File: src/rtl/epl_row_access_ctrl.sv
// Row access sequencer for one FeRAM row in the EPLFFRAM02 macro.
// It accepts a read or write request, latches the row address and steps the
// array through the WL_ON, PLATE, SENSE, RESTORE and PRECH phases. Reads skip
// nothing and write back the sensed data. Writes skip PLATE and SENSE and
// restore external data. All outputs come straight from flops.
module epl_row_access_ctrl #(
  parameter int ROW_AW = 3,
  parameter int T_WL   = 2,
  parameter int T_PL   = 3,
  parameter int T_SA   = 2,
  parameter int T_RS   = 3,
  parameter int T_PC   = 2,
  parameter int CNT_W  = 4
) (
  input  logic              pClk_i,
  input  logic              pRst_n_i,
  input  logic              pReq_i,
  input  logic              pWe_i,
  input  logic [ROW_AW-1:0] pAr_i,
  output logic              pAck_o,
  output logic              pBusy_o,
  output logic [ROW_AW-1:0] pArLat_o,
  output logic              pWlEn_o,
  output logic              pPlEn_o,
  output logic              pSaEn_o,
  output logic              pWbEn_o,
  output logic              pDinSel_o,
  output logic              pRdVld_o,
  output logic              pDone_o
);

  function automatic int max2(input int a, input int b);
    return (a > b) ? a : b;
  endfunction

  // The counter must be able to hold the longest phase reload value.
  localparam int T_MAX = max2(max2(max2(T_WL, T_PL), max2(T_SA, T_RS)), T_PC);

  // A zero-length phase or a too-narrow counter is a configuration error.
  localparam bit PARAMS_OK = (T_WL >= 1) && (T_PL >= 1) && (T_SA >= 1) &&
                             (T_RS >= 1) && (T_PC >= 1) &&
                             ((T_MAX - 1) < (2 ** CNT_W));

  // Reload values: a phase of length T occupies counter values T-1 down to 0.
  localparam logic [CNT_W-1:0] LD_WL = CNT_W'(T_WL - 1);
  localparam logic [CNT_W-1:0] LD_PL = CNT_W'(T_PL - 1);
  localparam logic [CNT_W-1:0] LD_SA = CNT_W'(T_SA - 1);
  localparam logic [CNT_W-1:0] LD_RS = CNT_W'(T_RS - 1);
  localparam logic [CNT_W-1:0] LD_PC = CNT_W'(T_PC - 1);

  typedef enum logic [2:0] {
    S_IDLE    = 3'd0,
    S_WL_ON   = 3'd1,
    S_PLATE   = 3'd2,
    S_SENSE   = 3'd3,
    S_RESTORE = 3'd4,
    S_PRECH   = 3'd5
  } state_e;

  state_e              state_q, state_d;
  logic [CNT_W-1:0]    cnt_q, cnt_d;
  logic                we_q, we_d;
  logic [ROW_AW-1:0]   ar_q, ar_d;
  logic                accept;

  logic                ack_q;
  logic                busy_q;
  logic                wl_q;
  logic                pl_q;
  logic                sa_q;
  logic                wb_q;
  logic                din_q;
  logic                rdvld_q;
  logic                done_q;

  // Next-state logic: accept in IDLE, otherwise count down and hop phases.
  always_comb begin
    state_d = state_q;
    cnt_d   = cnt_q;
    we_d    = we_q;
    ar_d    = ar_q;
    accept  = 1'b0;
    if (state_q == S_IDLE) begin
      if (pReq_i) begin
        accept  = 1'b1;
        state_d = S_WL_ON;
        cnt_d   = LD_WL;
        we_d    = pWe_i;
        ar_d    = pAr_i;
      end
    end else if (cnt_q != '0) begin
      cnt_d = cnt_q - CNT_W'(1);
    end else begin
      case (state_q)
        S_WL_ON: begin
          // Writes do not need the destructive read, so go straight to restore.
          if (we_q) begin
            state_d = S_RESTORE;
            cnt_d   = LD_RS;
          end else begin
            state_d = S_PLATE;
            cnt_d   = LD_PL;
          end
        end
        S_PLATE: begin
          state_d = S_SENSE;
          cnt_d   = LD_SA;
        end
        S_SENSE: begin
          state_d = S_RESTORE;
          cnt_d   = LD_RS;
        end
        S_RESTORE: begin
          state_d = S_PRECH;
          cnt_d   = LD_PC;
        end
        S_PRECH: begin
          state_d = S_IDLE;
          cnt_d   = '0;
        end
        default: begin
          state_d = S_IDLE;
          cnt_d   = '0;
        end
      endcase
    end
  end

  // FSM registers plus outputs decoded from the next state, so every output is a flop.
  always_ff @(posedge pClk_i or negedge pRst_n_i) begin
    if (!pRst_n_i) begin
      state_q <= S_IDLE;
      cnt_q   <= '0;
      we_q    <= 1'b0;
      ar_q    <= '0;
      ack_q   <= 1'b0;
      busy_q  <= 1'b0;
      wl_q    <= 1'b0;
      pl_q    <= 1'b0;
      sa_q    <= 1'b0;
      wb_q    <= 1'b0;
      din_q   <= 1'b0;
      rdvld_q <= 1'b0;
      done_q  <= 1'b0;
    end else begin
      state_q <= state_d;
      cnt_q   <= cnt_d;
      we_q    <= we_d;
      ar_q    <= ar_d;
      ack_q   <= accept;
      busy_q  <= (state_d != S_IDLE);
      wl_q    <= (state_d inside {S_WL_ON, S_PLATE, S_SENSE, S_RESTORE});
      pl_q    <= (state_d == S_PLATE);
      // Sense amps stay on through restore to hold the sensed levels.
      sa_q    <= (state_d inside {S_SENSE, S_RESTORE});
      wb_q    <= (state_d == S_RESTORE);
      din_q   <= (state_d == S_RESTORE) && we_d;
      rdvld_q <= (state_d == S_SENSE) && (cnt_d == '0);
      done_q  <= (state_q == S_PRECH) && (cnt_q == '0);
    end
  end

  assign pAck_o    = ack_q;
  assign pBusy_o   = busy_q;
  assign pArLat_o  = ar_q;
  assign pWlEn_o   = wl_q;
  assign pPlEn_o   = pl_q;
  assign pSaEn_o   = sa_q;
  assign pWbEn_o   = wb_q;
  assign pDinSel_o = din_q;
  assign pRdVld_o  = rdvld_q;
  assign pDone_o   = done_q;

  a_params_legal: assert property (@(posedge pClk_i) PARAMS_OK)
    else $error("epl_row_access_ctrl: phase length of 0 or CNT_W too small");

endmodule

File: config.mk
export PLATFORM = asap7
export DESIGN_NAME = epl_row_access_ctrl
export DESIGN_NICKNAME = d
export VERILOG_FILES = /design/src/rtl/epl_row_access_ctrl.sv
export SDC_FILE = /design/constraint.sdc
export NUM_CORES = 1
export LEC_CHECK = 0
export ABC_AREA = 1
export ABC_CLOCK_PERIOD_IN_PS = 755
export BUFFER_PORTS_ARGS = -buffer_cell BUFx2_ASAP7_75t_R
export CORE_AREA = 0.8 0.8 6.6 6.8
export CORNER = WC
export DETAILED_ROUTE_END_ITERATION = 8
export DIE_AREA = 0 0 7.4 7.6
export PLACE_DENSITY = 0.79
export SLEW_MARGIN = 0
export SYNTH_ARGS = -nofsm -noshare
export SYNTH_HDL_FRONTEND = slang
export SYNTH_SLANG_ARGS = --single-unit
File: constraint.sdc
# times in ps, capacitances in fF
create_clock -name pClk_i -period 755 [get_ports pClk_i]
set_input_delay 113.25 -clock pClk_i [delete_from_list [all_inputs] [get_ports pClk_i]]
set_output_delay 113.25 -clock pClk_i [all_outputs]
set_load 5 [all_outputs]
==> results.md, run 1 <==
- 9 — iteration-0 DRC count of the detailed router
- 22 — # rows
- done — TritonCTS clock tree
- BUFx2_ASAP7_75t_R — buffer type at the clock tree root
- 318 ps — least setup slack across all paths after layout
- 801 ps — required time worst endpoint
- 240 um — routed wire length
- flip-flop — startpoint type of the worst setup path
- 6 — depth of the most critical reg-to-reg path
- 20 — number of sinks handled by clock tree synthesis
- 0 — count of unresolved DRC violations after routing
- 7300 nW/um^2 — Power Density
- state_q[1] — origin of the critical flop-to-flop path
- 86 um — M2 Routed Length
- 0 — diode insertion count for antenna repair
- 0.436 — Yosys top cell area share
- 0 — number of buffers added for setup after CTS
- M5 — uppermost layer routed
- 121 — cells after synthesis
- 0.144 um^2 — Mean Syn Cell Area
- 20 — post-synthesis register bit count
- INVx1_ASAP7_75t_R, BUFx2_ASAP7_75t_R, DFFASRHQNx1_ASAP7_75t_R, TIEHIx1_ASAP7_75t_R, NOR2x1_ASAP7_75t_R — most frequent cells in the layout
- 408 um — first-pass GRT wire length
- 5.03 mV — VDD IR-drop max
- 0 — post-cts sizing count
- 34.3 um^2 — Placeable Area
- input port to async pin — type of the worst min-delay path
- 17.5% — post-synthesis to final-layout area growth
- 1032 — number of vias after detailed routing
- 15 um — routed length on M4
- 68 ps — worst-skew pair later-pin latency
- 7.60 um — die extent in y
- 0.579 — part of the cycle the worst path needs
- 6.32 ps — worst clock skew
- 0 — leftover overflow at the end of global routing
- no — RSZ-0062 raised after global routing
- simple AND/OR/NAND/NOR gates — main combinational cell family by area after synthesis
- 0 — hold violation count in the final report
- 0.149 mW — total power of the final layout
- 0 — total setup violations reported at the end of the flow
- 0.461 — placer's final routability congestion estimate
- 18 — IO buf count
- 24 — count of unique library cells instantiated by Yosys
- 0.506 — Initial Utilization
- flip-flop to flip-flop — critical path class
- 0 — post-synthesis adder-cell area fraction
- 318 ps — Reg2Reg Setup Slack
- 56.2 um^2 — Die Outline Area
- 172 nW — P_leak
- 0 — max-slew violation total from the final report
- 0.0193 — post-synthesis xor/xnor area fraction
- 198 um — HPWL after detailed placement
- DFFASRHQNx1_ASAP7_75t_R — largest area contributor in the netlist
- 8 — Max Fanout on Critical Path
- 173 ps — slew at the pin with the worst max-slew slack
- 1 — H-Tree Depth
- 3 — CTS buffer count
- 0 ps — Total Negative Setup Slacks
- 0 — Antenna Nets Post-Route
- 164 — nets@finish
- flip-flop — Worst setup EP type
- 5.16 — post-detailed-route via-to-cell ratio
- 21 — maximum number of pins on one net before global-route repair
- 2 — first-pass iteration count of the detailed router
- finished clean — result of the run
- 2290 MHz — highest clock rate
- DFFASRHQNx1_ASAP7_75t_R, NOR2x1_ASAP7_75t_R, NAND2x1_ASAP7_75t_R — ranking of synthesized cells by area
- 0.460 — worst max-slew margin expressed relative to the limit
- 131 um — M3 wire len
- 52 ps — clock slew at reported path FFs
- 0.310 — simple-gate share of the synthesized area
- pSaEn_o — reg2reg end
- 0.436 — sequential element share of the synthesized area
- 483 ps — arrival time worst endpoint
- 0.256 — share of cells above drive strength 1
- 191 — fill cell instance count of the final layout
- 0.0581 — total routing usage reported by global routing
- 0 — max cap viols
- 1.20 um — average wire per cell in the routed design
- 19 — I/O pin count
- 984 — vias in the first global route
- 1 — count of synthesis-stage warnings from yosys
- 7.40 um — horizontal die dimension
- 323 ps — pre-CTS setup slack
- 437 ps — min Tclk post-route
- 0 — hold_buf cts
- 2 — buffer levels on the longest clock path
- 17.4 um^2 — cell area after technology mapping
- 0.130 — synthesized-area fraction occupied by ao, oa, aoi and oai cells
- 0.595 — final standard cell utilization of the core
[Yosys cell counts]
cell type                instances
OAI22x1_ASAP7_75t_R              2
INVx1_ASAP7_75t_R               21
OR3x1_ASAP7_75t_R                1
NOR2x1_ASAP7_75t_R              16
NAND2x1_ASAP7_75t_R             12
INVx2_ASAP7_75t_R                1
NAND3x2_ASAP7_75t_R              1
NOR2x2_ASAP7_75t_R               6
TIEHIx1_ASAP7_75t_R              1
XNOR2x2_ASAP7_75t_R              1
DFFASRHQNx1_ASAP7_75t_R         20
AOI21x1_ASAP7_75t_R              5
NAND2x2_ASAP7_75t_R              4
AND3x1_ASAP7_75t_R               2
AND4x1_ASAP7_75t_R               1
OAI21x1_ASAP7_75t_R              8
BUFx4f_ASAP7_75t_R               3
AND2x2_ASAP7_75t_R               4
BUFx6f_ASAP7_75t_R               3
OA21x2_ASAP7_75t_R               1
AO21x1_ASAP7_75t_R               4
NAND3x1_ASAP7_75t_R              2
XOR2x1_ASAP7_75t_R               1
NOR3x1_ASAP7_75t_R               1
[through the flow]
step | instance area, um^2 | std cells | hold slack (ps)
final | 20.4 | 200 | 54.2
after global routing | 20.4 | 200 | 52.8
after CTS | 20.4 | 200 | 53.4
after detailed placement | 20.0 | 196 | 114
after global placement | 20.0 | 196 | 113
after floorplan | 18.2 | 140 | 85.0
[worst max-delay path, cell delays in order (launching register included)]
cell                     delay (ps)
DFFASRHQNx1_ASAP7_75t_R         165
NAND2x2_ASAP7_75t_R              63
NOR2x1_ASAP7_75t_R               40
OAI21x1_ASAP7_75t_R              51
AND2x2_ASAP7_75t_R               45
NAND3x1_ASAP7_75t_R              24
NAND2x1_ASAP7_75t_R              23
[worst max path at each step]
stage	start	end	slack [ps]	cells past startpoint
floorplan	cnt_q[2]	pWlEn_o	374	7
global placement	state_q[1]	pSaEn_o	324	6
detailed placement	state_q[1]	pSaEn_o	323	6
CTS	state_q[1]	pSaEn_o	320	6
global route	cnt_q[0]	pSaEn_o	301	7
finish	state_q[1]	pSaEn_o	318	6
[layout make-up]
class | instances | area, um^2 | area share
flip-flops and latches | 20 | 7.58 | 0.371
well taps | 44 | 1.28 | 0.0629
clock buffers | 4 | 0.394 | 0.0193
repair buffers | 18 | 1.31 | 0.0643
tie cells | 20 | 0.875 | 0.0429
multi-input cells | 72 | 7.99 | 0.391
inverters | 22 | 0.977 | 0.0479
[metal layers]
metal / track usage / vias up
M7: 0 / -
M5: 0.0192 / 0
M1: - / 411
M3: 0.127 / 38
M6: 0 / 0
M4: 0.0157 / 13
M2: 0.120 / 570
[cells by family (layout without fill, tap and decap cells)]
group / after synthesis / in the layout
buffers and inverters: 28 / 44
other: 1 / 20
AND/OR/NAND/NOR: 50 / 50
flip-flops: 20 / 20
XOR/XNOR: 2 / 2
AO/OA/AOI/OAI: 20 / 20
[registers in the layout, indices dropped and copies added, names as in the netlist]
signal     count
cnt_q          4
pArLat_o       3
we_q           1
pPlEn_o        1
pWbEn_o        1
pDinSel_o      1
pSaEn_o        1
pBusy_o        1
pRdVld_o       1
state_q        3
pAck_o         1
pWlEn_o        1
pDone_o        1
[where the power goes]
group          switching [mW]  internal, mW  total, mW
clock network         0.00730       0.00668     0.0140
registers              0.0116        0.0347     0.0464
logic                  0.0550        0.0335     0.0887
Note: power is estimated with default switching activity, not from simulation.
==> run 2: changes to the inputs <==
Settings changed: ABC_CLOCK_PERIOD_IN_PS 755 to 430.
Clock period 755 ps to 430 ps, I/O delays scaled along.
==> run 2 against run 1 <==
Non-clock buffer count rose by 7. Clock skew down 0.066 ps. Sequential power grew 62%. Routed wire length is 2.1% lower. Critical path depth grew 1. Maximum frequency is 9.0% higher. First-iteration DRC count grew to 3.2 times the previous value. Cell count is 3.5% higher. Hold slack got worse by 52 ps. Largest power group unchanged. Combinational power is 88% higher. Flip-flop and latch count did not move. Via count decreased by 3.0%.
==> results.md, run 2 (synthesized netlist as in run 1, its figures left out) <==
- finished clean — result of the run, unchanged
- 0.607 — final standard cell utilization of the core, was 0.595
- 1.14 um — average wire per cell in the routed design, was 1.20 um
- flip-flop — Worst setup EP type, unchanged
- 7.89 mV — VDD IR-drop max, was 5.03 mV
- NAND2x1 > NOR2x2 > NOR2x1 > NOR2x2 > NAND2x2 > NOR2x2 > XOR2x1 — crit path cell chain, was NAND2x2 > NOR2x1 > OAI21x1 > AND2x2 > NAND3x1 > NAND2x1
- 85 um — M2 Routed Length, was 86 um
- 4.84 — post-detailed-route via-to-cell ratio, was 5.16
- 1010 — vias in the first global route, was 984
- 56.2 um^2 — Die Outline Area, unchanged
- DFFASRHQNx1_ASAP7_75t_R — cell with the biggest individual delay on the critical path, unchanged
- 401 ps — min Tclk post-route, was 437 ps
- 0 — max-slew violation total from the final report, unchanged
- 28.9 ps — least setup slack across all paths after layout, was 318 ps
- 4 — max FFs per register, unchanged
- 0 — post-cts sizing count, unchanged
- 6.25 ps — worst clock skew, was 6.32 ps
- done — TritonCTS clock tree, unchanged
- 11 — Max Fanout on Critical Path, was 8
- 22 — # rows, unchanged
- BUFx2_ASAP7_75t_R — buffer type at the clock tree root, unchanged
- 0 — diode insertion count for antenna repair, unchanged
- 413 um — first-pass GRT wire length, was 408 um
- flip-flop — startpoint type of the worst setup path, unchanged
- 19 — I/O pin count, unchanged
- flip-flop to flip-flop — critical path class, unchanged
- cnt_q[2] — origin of the critical flop-to-flop path, was state_q[1]
- no — RSZ-0062 raised after global routing, unchanged
- 19.8% — post-synthesis to final-layout area growth, was 17.5%
- 108 ps — peak per-stage delay on the critical path, was 165 ps
- 178 nW — P_leak, was 172 nW
- 0.592 — worst max-slew margin expressed relative to the limit, was 0.460
- 14 um — routed length on M4, was 15 um
- 0 — number of buffers added for setup after CTS, unchanged
- 0 — leftover overflow at the end of global routing, unchanged
- 195 — fill cell instance count of the final layout, was 191
- 130 ps — slew at the pin with the worst max-slew slack, was 173 ps
- 1 — H-Tree Depth, unchanged
- cnt_q — register bank with the most flops, unchanged
- BUFx2_ASAP7_75t_R, INVx1_ASAP7_75t_R, DFFASRHQNx1_ASAP7_75t_R, TIEHIx1_ASAP7_75t_R, NOR2x1_ASAP7_75t_R — most frequent cells in the layout, was INVx1_ASAP7_75t_R, BUFx2_ASAP7_75t_R, DFFASRHQNx1_ASAP7_75t_R, TIEHIx1_ASAP7_75t_R, NOR2x1_ASAP7_75t_R
- 207 — non-filler cells, final, was 200
- 34.3 um^2 — Placeable Area, unchanged
- 0 ps — Total Negative Setup Slacks, unchanged
- BUFx2_ASAP7_75t_R — most frequent standard cell in the layout excluding fill and tap cells
- 54 ps — clock slew at reported path FFs, was 52 ps
- 0.506 — Initial Utilization, unchanged
- 0 — hold violation count in the final report, unchanged
- 2 — first-pass iteration count of the detailed router, unchanged
- 0.288 — share of cells above drive strength 1, was 0.256
- 20.8 um^2 — post-route cell area, was 20.4 um^2
- 1001 — number of vias after detailed routing, was 1032
- 21 — maximum number of pins on one net before global-route repair, unchanged
- 171 — nets@finish, was 164
- 0 — max cap viols, unchanged
- 1.93 ps — Post-Route Hold Slack, was 54.2 ps
- 203 — placed insts, was 196
- 235 um — routed wire length, was 240 um
- 0.262 mW — total power of the final layout, was 0.149 mW
- 2490 MHz — highest clock rate, was 2290 MHz
- 0.933 — part of the cycle the worst path needs, was 0.579
- 0.0591 — total routing usage reported by global routing, was 0.0581
- NOR2x2_ASAP7_75t_R — most common cell type on the critical path
- 0 — count of unresolved DRC violations after routing, unchanged
- input port to async pin — type of the worst min-delay path, unchanged
- 206 um — HPWL after detailed placement, was 198 um
- 441 ps — arrival time worst endpoint, was 483 ps
- 18 — IO buf count, unchanged
- 129 um — M3 wire len, was 131 um
- 0 — hold_buf cts, unchanged
- 7.60 um — die extent in y, unchanged
- 7.40 um — horizontal die dimension, unchanged
- 3 — CTS buffer count, unchanged
- 12600 nW/um^2 — Power Density, was 7300 nW/um^2
- 20 — number of sinks handled by clock tree synthesis, unchanged
- 68 ps — worst-skew pair later-pin latency, about the same
- 470 ps — required time worst endpoint, was 801 ps
- cnt_q[2] — crit path launch, was state_q[1]
- 2 — buffer levels on the longest clock path, unchanged
- 0.473 — placer's final routability congestion estimate, was 0.461
- 0 — total setup violations reported at the end of the flow, unchanged
- 0 — Antenna Nets Post-Route, unchanged
- 20.5 um^2 — Placed Area, was 20.0 um^2
- 30.2 ps — pre-CTS setup slack, was 323 ps
- 29 — iteration-0 DRC count of the detailed router, was 9
## run 2: changes by cell type in the layout (fill, tap and decap cells not counted), sizes merged
| cell | delta |
|---|---|
| BUF | +6 |
| INV | +1 |
## run 2: cell type report
| class | count | area (um^2) | area share |
|---|---|---|---|
| well taps | 44 | 1.28 | 0.0616 |
| multi-input cells | 72 | 7.99 | 0.384 |
| repair buffers | 25 | 1.82 | 0.0875 |
| clock inverters | 1 | 0.0729 | 0.00350 |
| tie cells | 20 | 0.875 | 0.0420 |
| clock buffers | 3 | 0.219 | 0.0105 |
| flip-flops and latches | 20 | 7.58 | 0.364 |
| inverters | 22 | 0.977 | 0.0469 |
## run 2: worst paths after layout
path                               endpoint  slack [ps]  cells past startpoint
min in group pClk_i             pArLat_o[1]          16                      2
worst max-delay path                pWlEn_o          29                      7
worst min-delay path               cnt_q[3]           2                      1
worst max register to register      pWlEn_o          29                      7
worst min register to register  pArLat_o[1]         110                      2
max in group asynchronous       pArLat_o[1]         390                      1
## run 2: worst max-delay path: cells and delay by family (launching register included)
kind,cells,cell delay [ps]
xor+xnor,1,22
flops,1,108
simple gates,6,241
## run 2: power breakdown
part | internal (mW) | switching [mW] | leakage [nW] | total [mW]
Sequential | 0.0610 | 0.0140 | 42.9 | 0.0750
Combinational | 0.0627 | 0.104 | 131 | 0.167
Clock | 0.00645 | 0.0133 | 3.89 | 0.0197
## run 2: routing by layer
metal / track usage / share of wire / vias up
M1: - / - / 426
M2: 0.118 / 0.36 / 528
M3: 0.132 / 0.55 / 37
M4: 0.0157 / 0.060 / 10
M5: 0.0215 / 0.026 / 0
M6: 0 / 0 / 0
M7: 0 / 0 / -
==> run 3: changes to the inputs <==
Settings changed: ABC_AREA 1 to not set, CORE_AREA 0.8 0.8 6.6 6.8 to 0.8 0.8 6.2 6.4, DIE_AREA 0 0 7.4 7.6 to 0 0 7 7.2, PLACE_DENSITY 0.79 to 0.8.
==> run 3 against run 2 <==
Synthesized area decreased by 14%. Hold slack improved by 4.1 ps. Global-route usage about the same. Register-to-register slack about the same. Non-clock buffer count unchanged. Critical path depth decreased by 1. Die area decreased by 10%. Via count decreased by 1.9%. Synthesized cell count decreased by 9.9%. Critical endpoint unchanged.
==> results.md, run 3 <==
- 0.101 mW — switching power of the nets, was 0.131 mW
- 0.443 — Switching Fraction, was 0.502
- 0 — hold_buf cts, unchanged
- 4 — max FFs per register, unchanged
- 131 ps — slew at the pin with the worst max-slew slack, was 130 ps
- 0 — max cap viols, unchanged
- 8 — Max Fanout on Critical Path, was 11
- 0 — leftover overflow at the end of global routing, unchanged
- 0.076 — clock group share of total power, was 0.075
- 6.08 ps — Post-Route Hold Slack, was 1.93 ps
- 179 um — HPWL after detailed placement, was 206 um
- 0 — diode insertion count for antenna repair, unchanged
- 0 — Antenna Nets Post-Route, unchanged
- 0.631 — final standard cell utilization of the core, was 0.607
- 7.20 um — die extent in y, was 7.60 um
- done — TritonCTS clock tree, unchanged
- 466 ps — arrival time worst endpoint, was 441 ps
- BUFx2_ASAP7_75t_R — most frequent standard cell in the layout excluding fill and tap cells, unchanged
- 224 um — routed wire length, was 235 um
- flip-flop — Worst setup EP type, unchanged
- 18.0 um^2 — Placed Area, was 20.5 um^2
- BUFx2_ASAP7_75t_R, INVx1_ASAP7_75t_R, DFFASRHQNx1_ASAP7_75t_R, TIEHIx1_ASAP7_75t_R, AO21x1_ASAP7_75t_R — most frequent cells in the layout, was BUFx2_ASAP7_75t_R, INVx1_ASAP7_75t_R, DFFASRHQNx1_ASAP7_75t_R, TIEHIx1_ASAP7_75t_R, NOR2x1_ASAP7_75t_R
- 17 — iteration-0 DRC count of the detailed router, was 29
- 0 — count of unresolved DRC violations after routing, unchanged
- cnt_q[2] — origin of the critical flop-to-flop path, unchanged
- 2 — first-pass iteration count of the detailed router, unchanged
- 0.227 mW — total power of the final layout, was 0.262 mW
- 0.505 — Yosys top cell area share, was 0.436
- cnt_q — register bank with the most flops, unchanged
- 1 — count of synthesis-stage warnings from yosys, unchanged
- 0.138 um^2 — Mean Syn Cell Area, was 0.144 um^2
- 48 ps — clock slew at reported path FFs, was 54 ps
- 0.592 — worst max-slew margin expressed relative to the limit, about the same
- 0 — max-slew violation total from the final report, unchanged
- 18.2 um^2 — post-route cell area, was 20.8 um^2
- 494 ps — required time worst endpoint, was 470 ps
- INVx1_ASAP7_75t_R, DFFASRHQNx1_ASAP7_75t_R, AO21x1_ASAP7_75t_R — most frequent cells after synthesis, was INVx1_ASAP7_75t_R, DFFASRHQNx1_ASAP7_75t_R, NOR2x1_ASAP7_75t_R
- 0.520 — Initial Utilization, was 0.506
- 6.30 ps — worst clock skew, was 6.25 ps
- 0 — post-cts sizing count, unchanged
- 28.9 um^2 — Placeable Area, was 34.3 um^2
- 966 — vias in the first global route, was 1010
- 66 ps — worst-skew pair later-pin latency, was 68 ps
- 20 — # rows, was 22
- 5.25 — post-detailed-route via-to-cell ratio, was 4.84
- 0.488 — placer's final routability congestion estimate, was 0.473
- DFFASRHQNx1_ASAP7_75t_R, INVx1_ASAP7_75t_R, AO21x1_ASAP7_75t_R — ranking of synthesized cells by area, was DFFASRHQNx1_ASAP7_75t_R, NOR2x1_ASAP7_75t_R, NAND2x1_ASAP7_75t_R
- input port to async pin — type of the worst min-delay path, unchanged
- 0.0591 — total routing usage reported by global routing, about the same
- 982 — number of vias after detailed routing, was 1001
- 0.306 — share of cells above drive strength 1, was 0.288
- 20 — post-synthesis register bit count, unchanged
- 109 — cells after synthesis, was 121
- 15.0 um^2 — cell area after technology mapping, was 17.4 um^2
- 0 ps — Total Negative Setup Slacks, unchanged
- 159 nW — P_leak, was 178 nW
- 156 — nets@finish, was 171
- 7 um — horizontal die dimension, was 7.40 um
- 27 — count of unique library cells instantiated by Yosys, was 24
- 0.935 — part of the cycle the worst path needs, was 0.933
- 0 — hold violation count in the final report, unchanged
- 389 um — first-pass GRT wire length, was 413 um
- 2 — buffer levels on the longest clock path, unchanged
- flip-flop to flip-flop — critical path class, unchanged
- 3 — CTS buffer count, unchanged
- 1.20 um — average wire per cell in the routed design, was 1.14 um
- BUFx2_ASAP7_75t_R — buffer type at the clock tree root, unchanged
- 50.4 um^2 — Die Outline Area, was 56.2 um^2
- 21 — maximum number of pins on one net before global-route repair, unchanged
- 7.15 mV — VDD IR-drop max, was 7.89 mV
- 1 — H-Tree Depth, unchanged
- DFFASRHQNx1_ASAP7_75t_R — largest area contributor in the netlist, unchanged
- DFFASRHQNx1_ASAP7_75t_R — top_reg_cell synth, unchanged
- 18 — IO buf count, unchanged
- flip-flop — startpoint type of the worst setup path, unchanged
- 0 — number of buffers added for setup after CTS, unchanged
- 1.00 — asr flop ratio synth, unchanged
- 0 — total setup violations reported at the end of the flow, unchanged
- 12500 nW/um^2 — Power Density, was 12600 nW/um^2
- 21.5% — post-synthesis to final-layout area growth, was 19.8%
- 0.305 — part of the total power dissipated in sequential elements, was 0.286
- 402 ps — min Tclk post-route, was 401 ps
- 2490 MHz — highest clock rate, about the same
- finished clean — result of the run, unchanged
- 0.619 — part of the total power dissipated in combinational logic, was 0.638
- 0.505 — sequential element share of the synthesized area, was 0.436
- 20 — number of sinks handled by clock tree synthesis, unchanged
- cnt_q[2] — crit path launch, unchanged
- no — RSZ-0062 raised after global routing, unchanged
- 0.126 mW — P_int, was 0.130 mW
- INVx1_ASAP7_75t_R — most frequent cell after synthesis, unchanged
- 19 — I/O pin count, unchanged
[run 3: cell types whose count changed in the layout (fill, tap and decap cells not counted), sizes merged, moves of 4 or more]
cell,change
OAI21,-6
AND3,+4
NOR2,-19
AO21,+4
AND4,+4
NAND2,-9
[run 3: kinds of logic after synthesis]
| family | after synthesis | share of synthesized area |
|---|---|---|
| AO/OA/AOI/OAI | 20 | 0.138 |
| buffers and inverters | 34 | 0.129 |
| flip-flops | 20 | 0.505 |
| other | 1 | 0.00292 |
| AND/OR/NAND/NOR | 34 | 0.224 |
[run 3: worst max-delay path: stages (launching register included)]
cell and delay (ps):
DFFASRHQNx1_ASAP7_75t_R 98, AND4x1_ASAP7_75t_R 86, BUFx2_ASAP7_75t_R 56, AOI21x1_ASAP7_75t_R 18, AO21x1_ASAP7_75t_R 48, OR3x2_ASAP7_75t_R 61
AND2x4_ASAP7_75t_R 32
[run 3: metrics by stage]
stage               setup WS [ps]  instances
floorplan                    17.5        128
global placement             43.2        184
detailed placement           38.4        184
CTS                          30.6        187
global route                 19.4        187
finish                       27.9        187
[run 3: power by group through the flow]
stage | clock [mW] | combinational [mW] | sequential, mW
detailed placement | 0 | 0.141 | 0.0707
CTS | 0.0178 | 0.141 | 0.0694
global route | 0.0190 | 0.148 | 0.0703
floorplan | 0 | 0.126 | 0.0711
global placement | 0 | 0.139 | 0.0704
finish | 0.0173 | 0.140 | 0.0692
[run 3: cell type report]
type | instances | area, um^2
Fill cell | 147 | 10.6
Sequential cell | 20 | 7.58
Multi-Input combinational cell | 54 | 5.44
Timing Repair Buffer | 25 | 1.82
Tap cell | 40 | 1.17
Inverter | 25 | 1.12
Tie cell | 20 | 0.875
Clock buffer | 3 | 0.219
[run 3: final timing paths]
check                         endpoint  slack [ps]  cells past startpoint
max                            pWlEn_o          28                      6
min                          pDinSel_o           6                      1
max reg2reg                    pWlEn_o          28                      6
min reg2reg                pArLat_o[0]         101                      2
max in group asynchronous      pBusy_o         386                      1
min in group pClk_i               we_q          27                      2
[run 3: per-layer routing]
metal,GRT usage,vias to the layer above,part of all wire,wire length (um)
M1,-,394,-,-
M2,0.122,525,0.37,83
M3,0.130,52,0.51,114
M4,0.0190,11,0.085,19
M5,0.0174,0,0.031,7
M6,0,0,0,0
M7,0,-,0,0
